## src/rtl/adc_sampler_if.sv

```systemverilog
// rtl/adc_sampler_if.sv - sample stream interface between adc_sampler and its consumer
//
// Signals:
//   sample_data   captured sample (DATA_W bits), driven by the sampler
//   sample_valid  sample_data holds an unaccepted sample, driven by the sampler
//   sample_ready  consumer accepts the sample this cycle, driven by the consumer
interface adc_sampler_if #(
    parameter int DATA_W = 8
) ();
    logic [DATA_W-1:0] sample_data;
    logic              sample_valid;
    logic              sample_ready;

    modport master (
        output sample_data,
        output sample_valid,
        input  sample_ready
    );

    modport slave (
        input  sample_data,
        input  sample_valid,
        output sample_ready
    );
endinterface

```

## src/rtl/adc_sampler.sv

```systemverilog
// rtl/adc_sampler.sv - serial ADC frame sampler with decimation, overrun tracking and optional trigger
//
// Optional feature macro: ADC_SAMPLER_TRIGGER_EN (rising threshold-crossing detector on trig_hit)
//
// Ports:
//   osc_clk        in   sole clock, rising edge
//   reset          in   synchronous active-high reset
//   enable         in   start new frames while high
//   decim          in   publish one frame in every decim+1
//   adc_data       in   serial ADC data, MSB first
//   trig_level     in   unsigned trigger threshold
//   adc_clk        out  divided ADC clock, 50% duty
//   adc_conv       out  conversion strobe, high for one adc_clk period per frame
//   overrun        out  one-cycle pulse when a completed sample is dropped
//   overrun_count  out  saturating count of dropped samples
//   trig_hit       out  one-cycle pulse on rising threshold crossing
//   smp            sample stream, master side (sample_data/sample_valid out, sample_ready in)
module adc_sampler #(
    parameter int CLK_DIV    = 128,
    parameter int FRAME_BITS = 16,
    parameter int DATA_W     = 8,
    parameter int DATA_MSB   = 13,
    parameter int OVF_W      = 8
) (
    input  logic               osc_clk,
    input  logic               reset,
    input  logic               enable,
    input  logic [3:0]         decim,
    input  logic               adc_data,
    input  logic [DATA_W-1:0]  trig_level,
    output logic               adc_clk,
    output logic               adc_conv,
    output logic               overrun,
    output logic [OVF_W-1:0]   overrun_count,
    output logic               trig_hit,
    adc_sampler_if.master      smp
);
    localparam int DIV_W = $clog2(CLK_DIV);
    localparam int BIT_W = $clog2(FRAME_BITS);
    // Frame bits above DATA_MSB never reach the sample, so the shift register stops there.
    localparam int SH_W  = DATA_MSB + 1;

    typedef enum logic [1:0] {
        S_IDLE  = 2'd0,
        S_CONV  = 2'd1,
        S_SHIFT = 2'd2
    } state_t;

    state_t             state_q, state_d;
    logic [DIV_W-1:0]   div_q, div_d;
    logic               adc_clk_q, adc_clk_d;
    logic [BIT_W-1:0]   bit_cnt_q, bit_cnt_d;
    logic [SH_W-1:0]    shreg_q, shreg_d;
    logic               done_q, done_d;
    logic               rise_tick;

    logic [3:0]         dec_cnt_q, dec_cnt_d;
    logic [DATA_W-1:0]  data_q, data_d;
    logic               valid_q, valid_d;
    logic               ovf_q, ovf_d;
    logic [OVF_W-1:0]   ovf_cnt_q, ovf_cnt_d;
    logic [DATA_W-1:0]  sample_w;
    logic               publish;
    logic               accept;

    // Divider: free-running whenever out of reset; rise_tick marks the edge where it reaches CLK_DIV/2.
    assign div_d     = (div_q == DIV_W'(CLK_DIV - 1)) ? '0 : div_q + DIV_W'(1);
    assign rise_tick = (div_q == DIV_W'(CLK_DIV / 2 - 1));
    assign adc_clk_d = (div_d >= DIV_W'(CLK_DIV / 2));

    // State register
    always_ff @(posedge osc_clk) begin
        if (reset) begin
            state_q   <= S_IDLE;
            div_q     <= '0;
            adc_clk_q <= 1'b0;
            bit_cnt_q <= '0;
            shreg_q   <= '0;
            done_q    <= 1'b0;
        end else begin
            state_q   <= state_d;
            div_q     <= div_d;
            adc_clk_q <= adc_clk_d;
            bit_cnt_q <= bit_cnt_d;
            shreg_q   <= shreg_d;
            done_q    <= done_d;
        end
    end

    // Next-state logic: every transition and capture happens on rise_tick.
    always_comb begin
        state_d   = state_q;
        bit_cnt_d = bit_cnt_q;
        shreg_d   = shreg_q;
        done_d    = 1'b0;
        if (rise_tick) begin
            case (state_q)
                S_IDLE: begin
                    if (enable) begin
                        state_d = S_CONV;
                    end
                end
                S_CONV: begin
                    state_d   = S_SHIFT;
                    bit_cnt_d = '0;
                end
                S_SHIFT: begin
                    shreg_d   = {shreg_q[SH_W-2:0], adc_data};
                    bit_cnt_d = bit_cnt_q + BIT_W'(1);
                    if (bit_cnt_q == BIT_W'(FRAME_BITS - 1)) begin
                        done_d  = 1'b1;
                        state_d = enable ? S_CONV : S_IDLE;
                    end
                end
                default: state_d = S_IDLE;
            endcase
        end
    end

    // Output logic
    always_comb begin
        adc_conv = (state_q == S_CONV);
    end

    // Publish path runs the cycle after the final capture, once shreg_q holds the whole frame.
    // Comparing with >= lets a lowered decim publish at once when the counter is already past it.
    assign sample_w = shreg_q[DATA_MSB -: DATA_W];
    assign publish  = done_q && (dec_cnt_q >= decim);
    assign accept   = publish && (!valid_q || smp.sample_ready);

    always_comb begin
        dec_cnt_d = dec_cnt_q;
        data_d    = data_q;
        valid_d   = valid_q;
        ovf_d     = 1'b0;
        ovf_cnt_d = ovf_cnt_q;
        if (done_q) begin
            dec_cnt_d = publish ? 4'd0 : dec_cnt_q + 4'd1;
        end
        if (accept) begin
            data_d  = sample_w;
            valid_d = 1'b1;
        end else if (publish) begin
            ovf_d = 1'b1;
            if (ovf_cnt_q != {OVF_W{1'b1}}) begin
                ovf_cnt_d = ovf_cnt_q + OVF_W'(1);
            end
        end else if (valid_q && smp.sample_ready) begin
            valid_d = 1'b0;
        end
    end

    always_ff @(posedge osc_clk) begin
        if (reset) begin
            dec_cnt_q <= '0;
            data_q    <= '0;
            valid_q   <= 1'b0;
            ovf_q     <= 1'b0;
            ovf_cnt_q <= '0;
        end else begin
            dec_cnt_q <= dec_cnt_d;
            data_q    <= data_d;
            valid_q   <= valid_d;
            ovf_q     <= ovf_d;
            ovf_cnt_q <= ovf_cnt_d;
        end
    end

    assign adc_clk          = adc_clk_q;
    assign overrun          = ovf_q;
    assign overrun_count    = ovf_cnt_q;
    assign smp.sample_data  = data_q;
    assign smp.sample_valid = valid_q;

`ifdef ADC_SAMPLER_TRIGGER_EN
    // History only follows accepted samples; have_prev_q keeps the first sample after reset from firing.
    logic [DATA_W-1:0] prev_q;
    logic              have_prev_q;
    logic              trig_q;

    always_ff @(posedge osc_clk) begin
        if (reset) begin
            prev_q      <= '0;
            have_prev_q <= 1'b0;
            trig_q      <= 1'b0;
        end else begin
            trig_q <= accept && have_prev_q && (prev_q < trig_level) && (sample_w >= trig_level);
            if (accept) begin
                prev_q      <= sample_w;
                have_prev_q <= 1'b1;
            end
        end
    end

    assign trig_hit = trig_q;
`else
    logic unused_trig_level;
    assign unused_trig_level = ^trig_level;
    assign trig_hit          = 1'b0;
`endif
endmodule

```

## src/flat_wrapper.sv

```systemverilog
// flat-port wrapper written by rule: the top's interface ports become plain ports
module adc_sampler_flat 
#(
    parameter int CLK_DIV    = 128,
    parameter int FRAME_BITS = 16,
    parameter int DATA_W     = 8,
    parameter int DATA_MSB   = 13,
    parameter int OVF_W      = 8
)
  (osc_clk, reset, enable, decim, adc_data, trig_level, adc_clk, adc_conv, overrun, overrun_count, trig_hit, smp_sample_data, smp_sample_valid, smp_sample_ready);
  adc_sampler_if #(.DATA_W(DATA_W)) smp_i ();
  input  logic osc_clk;
  input  logic reset;
  input  logic enable;
  input  logic [3:0] decim;
  input  logic adc_data;
  input  logic [DATA_W-1:0] trig_level;
  output logic adc_clk;
  output logic adc_conv;
  output logic overrun;
  output logic [OVF_W-1:0] overrun_count;
  output logic trig_hit;
  output wire logic [$bits(smp_i.sample_data)-1:0] smp_sample_data;
  output wire logic [$bits(smp_i.sample_valid)-1:0] smp_sample_valid;
  input wire logic [$bits(smp_i.sample_ready)-1:0] smp_sample_ready;
  assign smp_sample_data = smp_i.sample_data;
  assign smp_sample_valid = smp_i.sample_valid;
  assign smp_i.sample_ready = smp_sample_ready;
  adc_sampler #(.CLK_DIV(CLK_DIV), .FRAME_BITS(FRAME_BITS), .DATA_W(DATA_W), .DATA_MSB(DATA_MSB), .OVF_W(OVF_W)) u_core (.osc_clk(osc_clk), .reset(reset), .enable(enable), .decim(decim), .adc_data(adc_data), .trig_level(trig_level), .adc_clk(adc_clk), .adc_conv(adc_conv), .overrun(overrun), .overrun_count(overrun_count), .trig_hit(trig_hit), .smp(smp_i));
endmodule
```

## config.mk

```make
export PLATFORM = ihp-sg13g2
export DESIGN_NAME = adc_sampler_flat
export DESIGN_NICKNAME = d
export VERILOG_FILES = /design/src/rtl/adc_sampler_if.sv /design/src/rtl/adc_sampler.sv /design/src/flat_wrapper.sv
export SDC_FILE = /design/constraint.sdc
export NUM_CORES = 1
export LEC_CHECK = 0
export BUFFER_PORTS_ARGS = -buffer_cell sg13g2_buf_1
export CAP_MARGIN = 40
export CORE_ASPECT_RATIO = 1.25
export CORE_UTILIZATION = 50
export CTS_BUF_LIST = sg13g2_buf_4
export DETAILED_ROUTE_END_ITERATION = 10
export PLACE_DENSITY = 0.8
export SETUP_SLACK_MARGIN = 0.15
export SYNTH_ARGS = -nofsm -noshare
export SYNTH_HDL_FRONTEND = slang
export SYNTH_SLANG_ARGS = --single-unit
```

## constraint.sdc

```tcl
create_clock -name osc_clk -period 1.35 [get_ports osc_clk]
set_input_delay 0.2025 -clock osc_clk [delete_from_list [all_inputs] [get_ports osc_clk]]
set_output_delay 0.2025 -clock osc_clk [all_outputs]
set_load 0.05 [all_outputs]
```

# Word level (Yosys, flattened, before mapping)
# Index checks and enable logic that the tools add are counted.
totals:
  reg_bits: 51
  input_bits: 17
  output_inout_bits: 21
  elab_cells: 56
classes:
  add_sub_neg: 4
  magnitude_cmp: 2
  n_eq_ne: 9
  muxes: 12
  bitwise_logic: 3
  reduce_logical: 15
ops:
  columns: ["operator", "count"]
  rows:
  - ["$add 4x1->4 const B", 2]
  - ["$add 8x1->8 const B", 1]
  - ["$ne 8x8->1 const B", 1]
  - ["$pmux 4 s2", 1]
  - ["$add 7x1->7 const B", 1]
  - ["$eq 7x6->1 const B", 1]
  - ["$eq 7x7->1 const B", 1]
  - ["$ge 7x7->1 const B", 1]
  - ["$mux 7", 1]
  - ["$mux 1", 6]
  - ["$pmux 2 s3", 1]
  - ["$reduce_and 2->1", 3]
  - ["$reduce_and 3->1", 2]
  - ["$eq 4x4->1 const B", 1]
  - ["$ge 4x4->1", 1]
  - ["$mux 2", 2]
  - ["$mux 4", 1]
  - ["$ne 2x2->1 const B", 2]
  - ["$reduce_bool 2->1", 2]
  - ["$logic_and 1x1->1", 3]
  - ["$not 1->1", 3]
  - ["$reduce_or 3->1", 1]
  - ["$eq 2x1->1 const B", 1]
  - ["$eq 2x2->1 const B", 1]
  - ["5 further kinds", 5]

# Logic depth before layout (Yosys ltp)
# Gate-level depths: netlist of run 1.
depth:
  word_depth: 5
  depth_mapped: 7
  ltp_nobuf: 5

# Worst setup path before layout of run 1
# Ideal clock, no wire load.
synth_path:
  path_kind: "register -> register"
  start: "reg u_core.ovf_cnt_q[0] (netlist: u_core.overrun_count[0])"
  end: "reg u_core.ovf_cnt_q[1] (netlist: u_core.overrun_count[1])"
  setup_time_ns: 0.118
  arrival_ns: 1.112
  t_required_ns: 1.232
  setup_slack_ns: 0.120
  path_stages_with_launch: 6
  n_path_buf: 0
  period_less_slack_ns: 1.230
  path_cell_list: "dfrbpq_1 > nand4_1 > nor4_2 > nand2b_1 > nor3_1 > mux2_1"
synth_between:
  elab_chain_len: 2
  word_cells_on_any_way: 3
  cone_classes: "add/sub (1); eq/ne (1); reduce/logical (1)"
synth_lines:
  columns: ["item", "line", "rtl"]
  rows:
  - ["start: declaration", "adc_sampler.sv:61", "logic [OVF_W-1:0] ovf_cnt_q, ovf_cnt_d;"]
  - ["start signal: assignment", "adc_sampler.sv:165", "ovf_cnt_q <= ovf_cnt_d;"]
  - ["parallel branches: the longest is 2 deep, another holds $add 8x1->8", null, null]
# Parallel ways; which one is timed is not known.
# A chain may end at the register's enable or synchronous reset.

# Worst setup path after layout of run 1
layout_path:
  start: "reg u_core.dec_cnt_q[2]"
  end: "reg u_core.ovf_cnt_q[3] (netlist: u_core.overrun_count[3])"
layout_between:
  elab_chain_len: 5
layout_lines:
  columns: ["item", "line", "rtl"]
  rows:
  - ["start: declaration", "adc_sampler.sv:57", "logic [3:0] dec_cnt_q, dec_cnt_d;"]
  - ["start signal: assignment", "adc_sampler.sv:161", "dec_cnt_q <= dec_cnt_d;"]
  - ["$ge 4x4->1 (*)", "adc_sampler.sv:128", "assign publish = done_q && (dec_cnt_q >= decim);"]
  - ["$logic_and 1x1->1 (*)", "adc_sampler.sv:128", null]
  - ["$logic_and 1x1->1", "adc_sampler.sv:129", "assign accept = publish && (!valid_q || smp.sample_ready);"]
  - ["$not 1->1 (no line)", null, null]
  - ["$reduce_and 3->1 (no line) (*)", null, null]
# Every way passes the cells marked *; elsewhere a longest branch is shown, timed or not.

==> flow_summary.ini, run 1 <==
[outcome]
status = complete, no violations

[drt]
wl_per_cell_um = 18.4
firstDrtPassIters = 4
drt_iter0_drc = 83
vias = 2048
drt_wl_total_um = 7150
drtAntennaViolNets = 0
route.detailed.drc = 0
avgViaCountPerCell = 5.28

[finish]
final_util_pct = 61.5
fin_nets = 401
postLayoutCellArea_um2 = 5590
n_fill_cell = 506
final_common_cell = tiehi
final_cell_mix = tiehi, buf_1, dfrbpq_1, nand2_1, a21oi_1
area_growth_pct = 19.4
drive_gt1_share_pct = 11.6
n_antenna_cell = 0

[sta]
final.period_utilization_pct = 85.9
whs_ps = 154
worst_slew_pin_slew_ps = 256
finalSetupViolCount = 0
fmax_mhz = 862
relSlewSlack_pct = 89.8
min_period_ps = 1160
drv_fanout = 0
skew_ps = 5.37
rsz0062_at_grt = true
final_max_slew_viol_count = 0
setup_tns_ps = 0
finalHoldViolCount = 0

[clocking]
cts-root-buf = buf_4
cts_buffers = 9
cts_sinks = 50
clk_path_buf_depth = 2
clk_latency_ps = 230
htreeDepth = 3
tritoncts = done
cts_hold_buffers = 0
cts.clk_slew.worst_paths_ps = 50

[floorplan]
tapCellCount = 0
initial_core_util_pct = 51.5
std_cell_rows = 28
design.die.area_um2 = 17400
core_um2 = 9090
die-width_um = 122
ios = 38
die_h_um = 143

[critical_path]
path_cells = nand2b_2 -> and3_1 -> a221oi_1 -> buf_2 -> nor4_1 -> mux2_1
cp.required_ps = 1470
arrival_ps = 1270
start_kind = flop
slowest_stage = dfrbpq_2
cp_max_fo = 7
cp-end-kind = flop
path_class = reg2reg
max_stage_delay_ps = 210

[placed_design]
dp_hpwl_um = 5480
gp_congestion = 0.468
place_area_um2 = 5290
portBuffers = 28

[power_and_ir_drop]
leakagePower_nw = 235
ir_worst_vdd_uv = 3180
p_per_area_nw_per_um2 = 483
total_power_w = 0.00270

[global_routing]
grt-ovfl-total = 0
track_usage_pct = 5.93
grt_max_degree = 9
grt_pass1_wl_um = 11700
antenna_found_initial = 0
grt_pass1_vias = 2054

[synth]
synthFlopType = dfrbpq_1
synth-seq-cells = 50
avgSynthCellArea_um2 = 16.7
synthCells = 281
ys_types = 33
yosys_warnings = 1
synthesis.area_um2 = 4680
ys_seq_area_share_pct = 52.3

[flow_run]
cap_violations = 0

[worst_hold_path]
min_path_type = in2reg
## stage by stage
step | std cells | setup slack (ps)
5_1_grt | 388 | 120
4_1_cts | 384 | 146
2_1_floorplan | 330 | 181
3_5_place_dp | 367 | 103
6_report | 388 | 190
3_3_place_gp | 367 | 131
## sequential cells by signal, indices dropped and copies added, names as in the netlist
signal,flops
u_core.bit_cnt_q,4
u_core.shreg_q,14
u_core.adc_clk,1
u_core.smp.sample_data,8
u_core.smp.sample_valid,1
u_core.state_q,2
u_core.div_q,6
u_core.done_q,1
u_core.overrun_count,8
u_core.overrun,1
u_core.dec_cnt_q,4
## cells in the mapped netlist (3+ instances only)
cell	count	area, um^2
a21oi_1	28	254
and2_1	6	54.4
buf_1	9	65.3
buf_8	3	70.8
dfrbpq_1	50	2450
inv_1	12	65.3
mux2_1	13	236
nand2_1	40	290
nand2b_1	9	81.6
nand3_1	5	45.4
nand4_1	8	87.1
nor2_1	17	123
nor2b_1	25	227
nor3_1	7	63.5
nor4_1	4	43.5
o21ai_1	14	127
xor2_1	5	72.6
## path summary, 6_finish.rpt
check,start,end,slack [ps],cells past startpoint
worst max register to register,u_core.dec_cnt_q[2]$_SDFFE_PP0P_,u_core.overrun_count[3]$_SDFFE_PP0P_,190,6
worst min-delay path,enable,u_core.state_q[0]$_SDFFE_PP0P_,150,3
worst max-delay path,u_core.dec_cnt_q[2]$_SDFFE_PP0P_,u_core.overrun_count[3]$_SDFFE_PP0P_,190,6
worst min register to register,u_core.div_q[0]$_SDFF_PP0_,u_core.div_q[0]$_SDFF_PP0_,280,1
## where the power goes
group / internal [W] / total [W] / switching (W)
Sequential: 0.00202 / 0.00203 / 0.0000124
Clock: 0.000259 / 0.000578 / 0.000319
Combinational: 0.0000309 / 0.0000909 / 0.0000600
Total: 0.00231 / 0.00270 / 0.000391
## area by class of cell
type,instances,area (um^2),share of cell area (%)
inverter,12,67.1,1.20
tie,51,370,6.62
clock buffer,9,131,2.34
multi-input combinational,202,2020,36.1
clock inverter,6,32.7,0.584
sequential,50,2470,44.1
timing repair buffer,58,503,8.99
## critical path: cells and delay by family, from the launching register on
kind                   cells  cell delay [ps]
buffers and inverters      1              130
DFF                        1              210
muxes                      1              200
and+or+nand+nor            3              420
AOI/OAI and AO/OA          1               70
## metal layers
metal,routed length (um),track usage [%],share of wire (%),vias to the layer above
Metal1,-,-,-,1144
Metal2,4280,16.6,60,875
Metal3,2740,8.06,38,29
Metal4,126,0,1.8,0
Metal5,0,0,0,-
## cells by family (layout without fill, tap and decap cells)
group | count (synthesis) | after routing | synth area share (%)
flops | 50 | 50 | 52.3
simple gates | 134 | 134 | 25.3
mux | 13 | 13 | 5.04
compound gates | 48 | 48 | 9.76
xor+xnor | 7 | 7 | 2.17
other cells | 2 | 51 | 0.310
buf+inv | 27 | 85 | 5.11
## repair_timing
item / in CTS / in global routing
setup buffers: 2 / 4
endpoints found under the setup margin: 15 / 39
resized for setup: 5 / 18
pin swaps: 2 / 5
Power figures use the tool's default switching activity.
==> run 2: changes to the inputs <==
BUFFER_PORTS_ARGS = unset   (was -buffer_cell sg13g2_buf_1)
DONT_BUFFER_PORTS = 1   (was unset)
PLACE_DENSITY = 0.76   (was 0.8)
REMOVE_ABC_BUFFERS = 1   (was unset)
==> flow_summary.ini, run 2 (synthesized netlist as in run 1, its figures left out) <==
[power_and_ir_drop]
swShare_pct = 14.3
leakagePower_nw = 242
power.share.sequential_pct = 75.5
total_power_w = 0.00269
switching_power_w = 0.000384
combPwrFrac_pct = 2.7
p_per_area_nw_per_um2 = 483
ir_worst_vdd_uv = 5890
cellInternalPower_w = 0.00230
clock_power_share_pct = 21.8

[sta]
fmax_mhz = 832
setup_tns_ps = 0
final.period_utilization_pct = 89.0
worst_slew_pin_slew_ps = 308
finalSetupViolCount = 0
skew_ps = 10.2
finalHoldViolCount = 0
drv_fanout = 0
final_max_slew_viol_count = 0
rsz0062_at_grt = true
relSlewSlack_pct = 87.7
min_period_ps = 1200

[floorplan]
ios = 38
core_um2 = 9090
design.die.area_um2 = 17400
std_cell_rows = 28
die_h_um = 143
tapCellCount = 0
initial_core_util_pct = 51.5
die-width_um = 122

[drt]
firstDrtPassIters = 4
route.detailed.drc = 0
avgViaCountPerCell = 5.43
drtAntennaViolNets = 0
wl_metal4_um = 249
drt_iter0_drc = 146
vias = 2021
wl_metal2_um = 4480
route.metal3.wl_um = 2640
drt_wl_total_um = 7380
wl_per_cell_um = 19.8

[finish]
top_register = u_core.shreg_q
largest_reg_flops = 14
instances_no_fill = 372
drive_gt1_share_pct = 14.8
final_common_cell = tiehi
n_fill_cell = 478
postLayoutCellArea_um2 = 5570
final_cell_mix = tiehi, dfrbpq_1, nand2_1, buf_1, nor2b_1
fin_nets = 385
multi_input_area_um2 = 2110
area_growth_pct = 18.9
n_antenna_cell = 0
register_area_um2 = 2460
final_util_pct = 61.2

[clocking]
clk_path_buf_depth = 2
cts_sinks = 50
clk_latency_ps = 230
cts_buffers = 9
cts_hold_buffers = 0
cts-root-buf = buf_4
tritoncts = done
cts.clk_slew.worst_paths_ps = 50
htreeDepth = 3

[critical_path]
path_class = reg2reg
cp-end-kind = flop
start_kind = flop
cp_max_fo = 5
cp.required_ps = 1470
arrival_ps = 1320

[flow_run]
cap_violations = 0

[global_routing]
antenna_found_initial = 0
grt_max_degree = 61
grt_pass1_wl_um = 11500
grt_pass1_vias = 1979
grt-ovfl-total = 0
track_usage_pct = 5.88

[placed_design]
portBuffers = 0
dpl.cell_count = 343
place_area_um2 = 5080
gp_congestion = 0.461
dp_hpwl_um = 5120

[worst_hold_path]
min_path_type = in2reg

[outcome]
status = complete, no violations
run 2: cell types whose count changed in the layout (fill, tap and decap cells not counted), moves of 6 or more:
cell     change
a21oi_1      -6
nand2_1      -8
buf_1       -13
a21oi_2      +6
nand2_2      +8
run 2: power by group through the flow:
stage / Combinational, W / Sequential [W] / Clock (W)
after floorplan: 0.0000484 / 0.00205 / 0
after CTS: 0.0000577 / 0.00203 / 0.000608
after global routing: 0.0000826 / 0.00202 / 0.000668
after global placement: 0.0000535 / 0.00206 / 0
after detailed placement: 0.0000550 / 0.00206 / 0
final: 0.0000727 / 0.00203 / 0.000586
run 2: repair_timing:
action / 4_1_cts / 5_1_grt
setup buffers: 1 / 13
pin swaps: 2 / 11
setup endpoints to repair: 18 / 36
gates resized for setup: 9 / 34
run 2: routing by layer:
| metal | up-vias | share of wire, % | track usage, % |
|---|---|---|---|
| Metal5 | - | 0.16 | 0 |
| Metal1 | 1113 | - | - |
| Metal2 | 862 | 61 | 16.7 |
| Metal4 | 3 | 3.4 | 0 |
| Metal3 | 43 | 36 | 7.80 |
run 2: worst paths after layout:
path	from	to	slack [ps]	cells after the start
worst max register to register	u_core.dec_cnt_q[2]$_SDFFE_PP0P_	u_core.overrun_count[2]$_SDFFE_PP0P_	150	7
worst min register to register	u_core.shreg_q[13]$_SDFFE_PP0P_	u_core.shreg_q[13]$_SDFFE_PP0P_	300	2
worst max-delay path	u_core.dec_cnt_q[2]$_SDFFE_PP0P_	u_core.overrun_count[2]$_SDFFE_PP0P_	150	7
worst min-delay path	reset	u_core.div_q[0]$_SDFF_PP0_	20	1
run 2: final cells by class:
type	count	area share, %
tie	51	6.65
inverter	12	1.21
multi-input combinational	202	37.9
clock buffer	9	2.35
clock inverter	6	0.587
timing repair buffer	42	7.17
sequential	50	44.2
run 2: worst max-delay path: stages (launching register included):
cell and delay, ps:
dfrbpq_2 210, nand2b_2 120, and3_1 90, a221oi_1 220, buf_4 190, buf_8 90, nor3_2 40, mux2_1 130
run 2: through the flow:
stage,hold WS [ps],setup WS [ps]
finish,23.4,149
global route,20.0,101
CTS,25.2,144
detailed placement,279,50.2
global placement,275,116
floorplan,255,-119
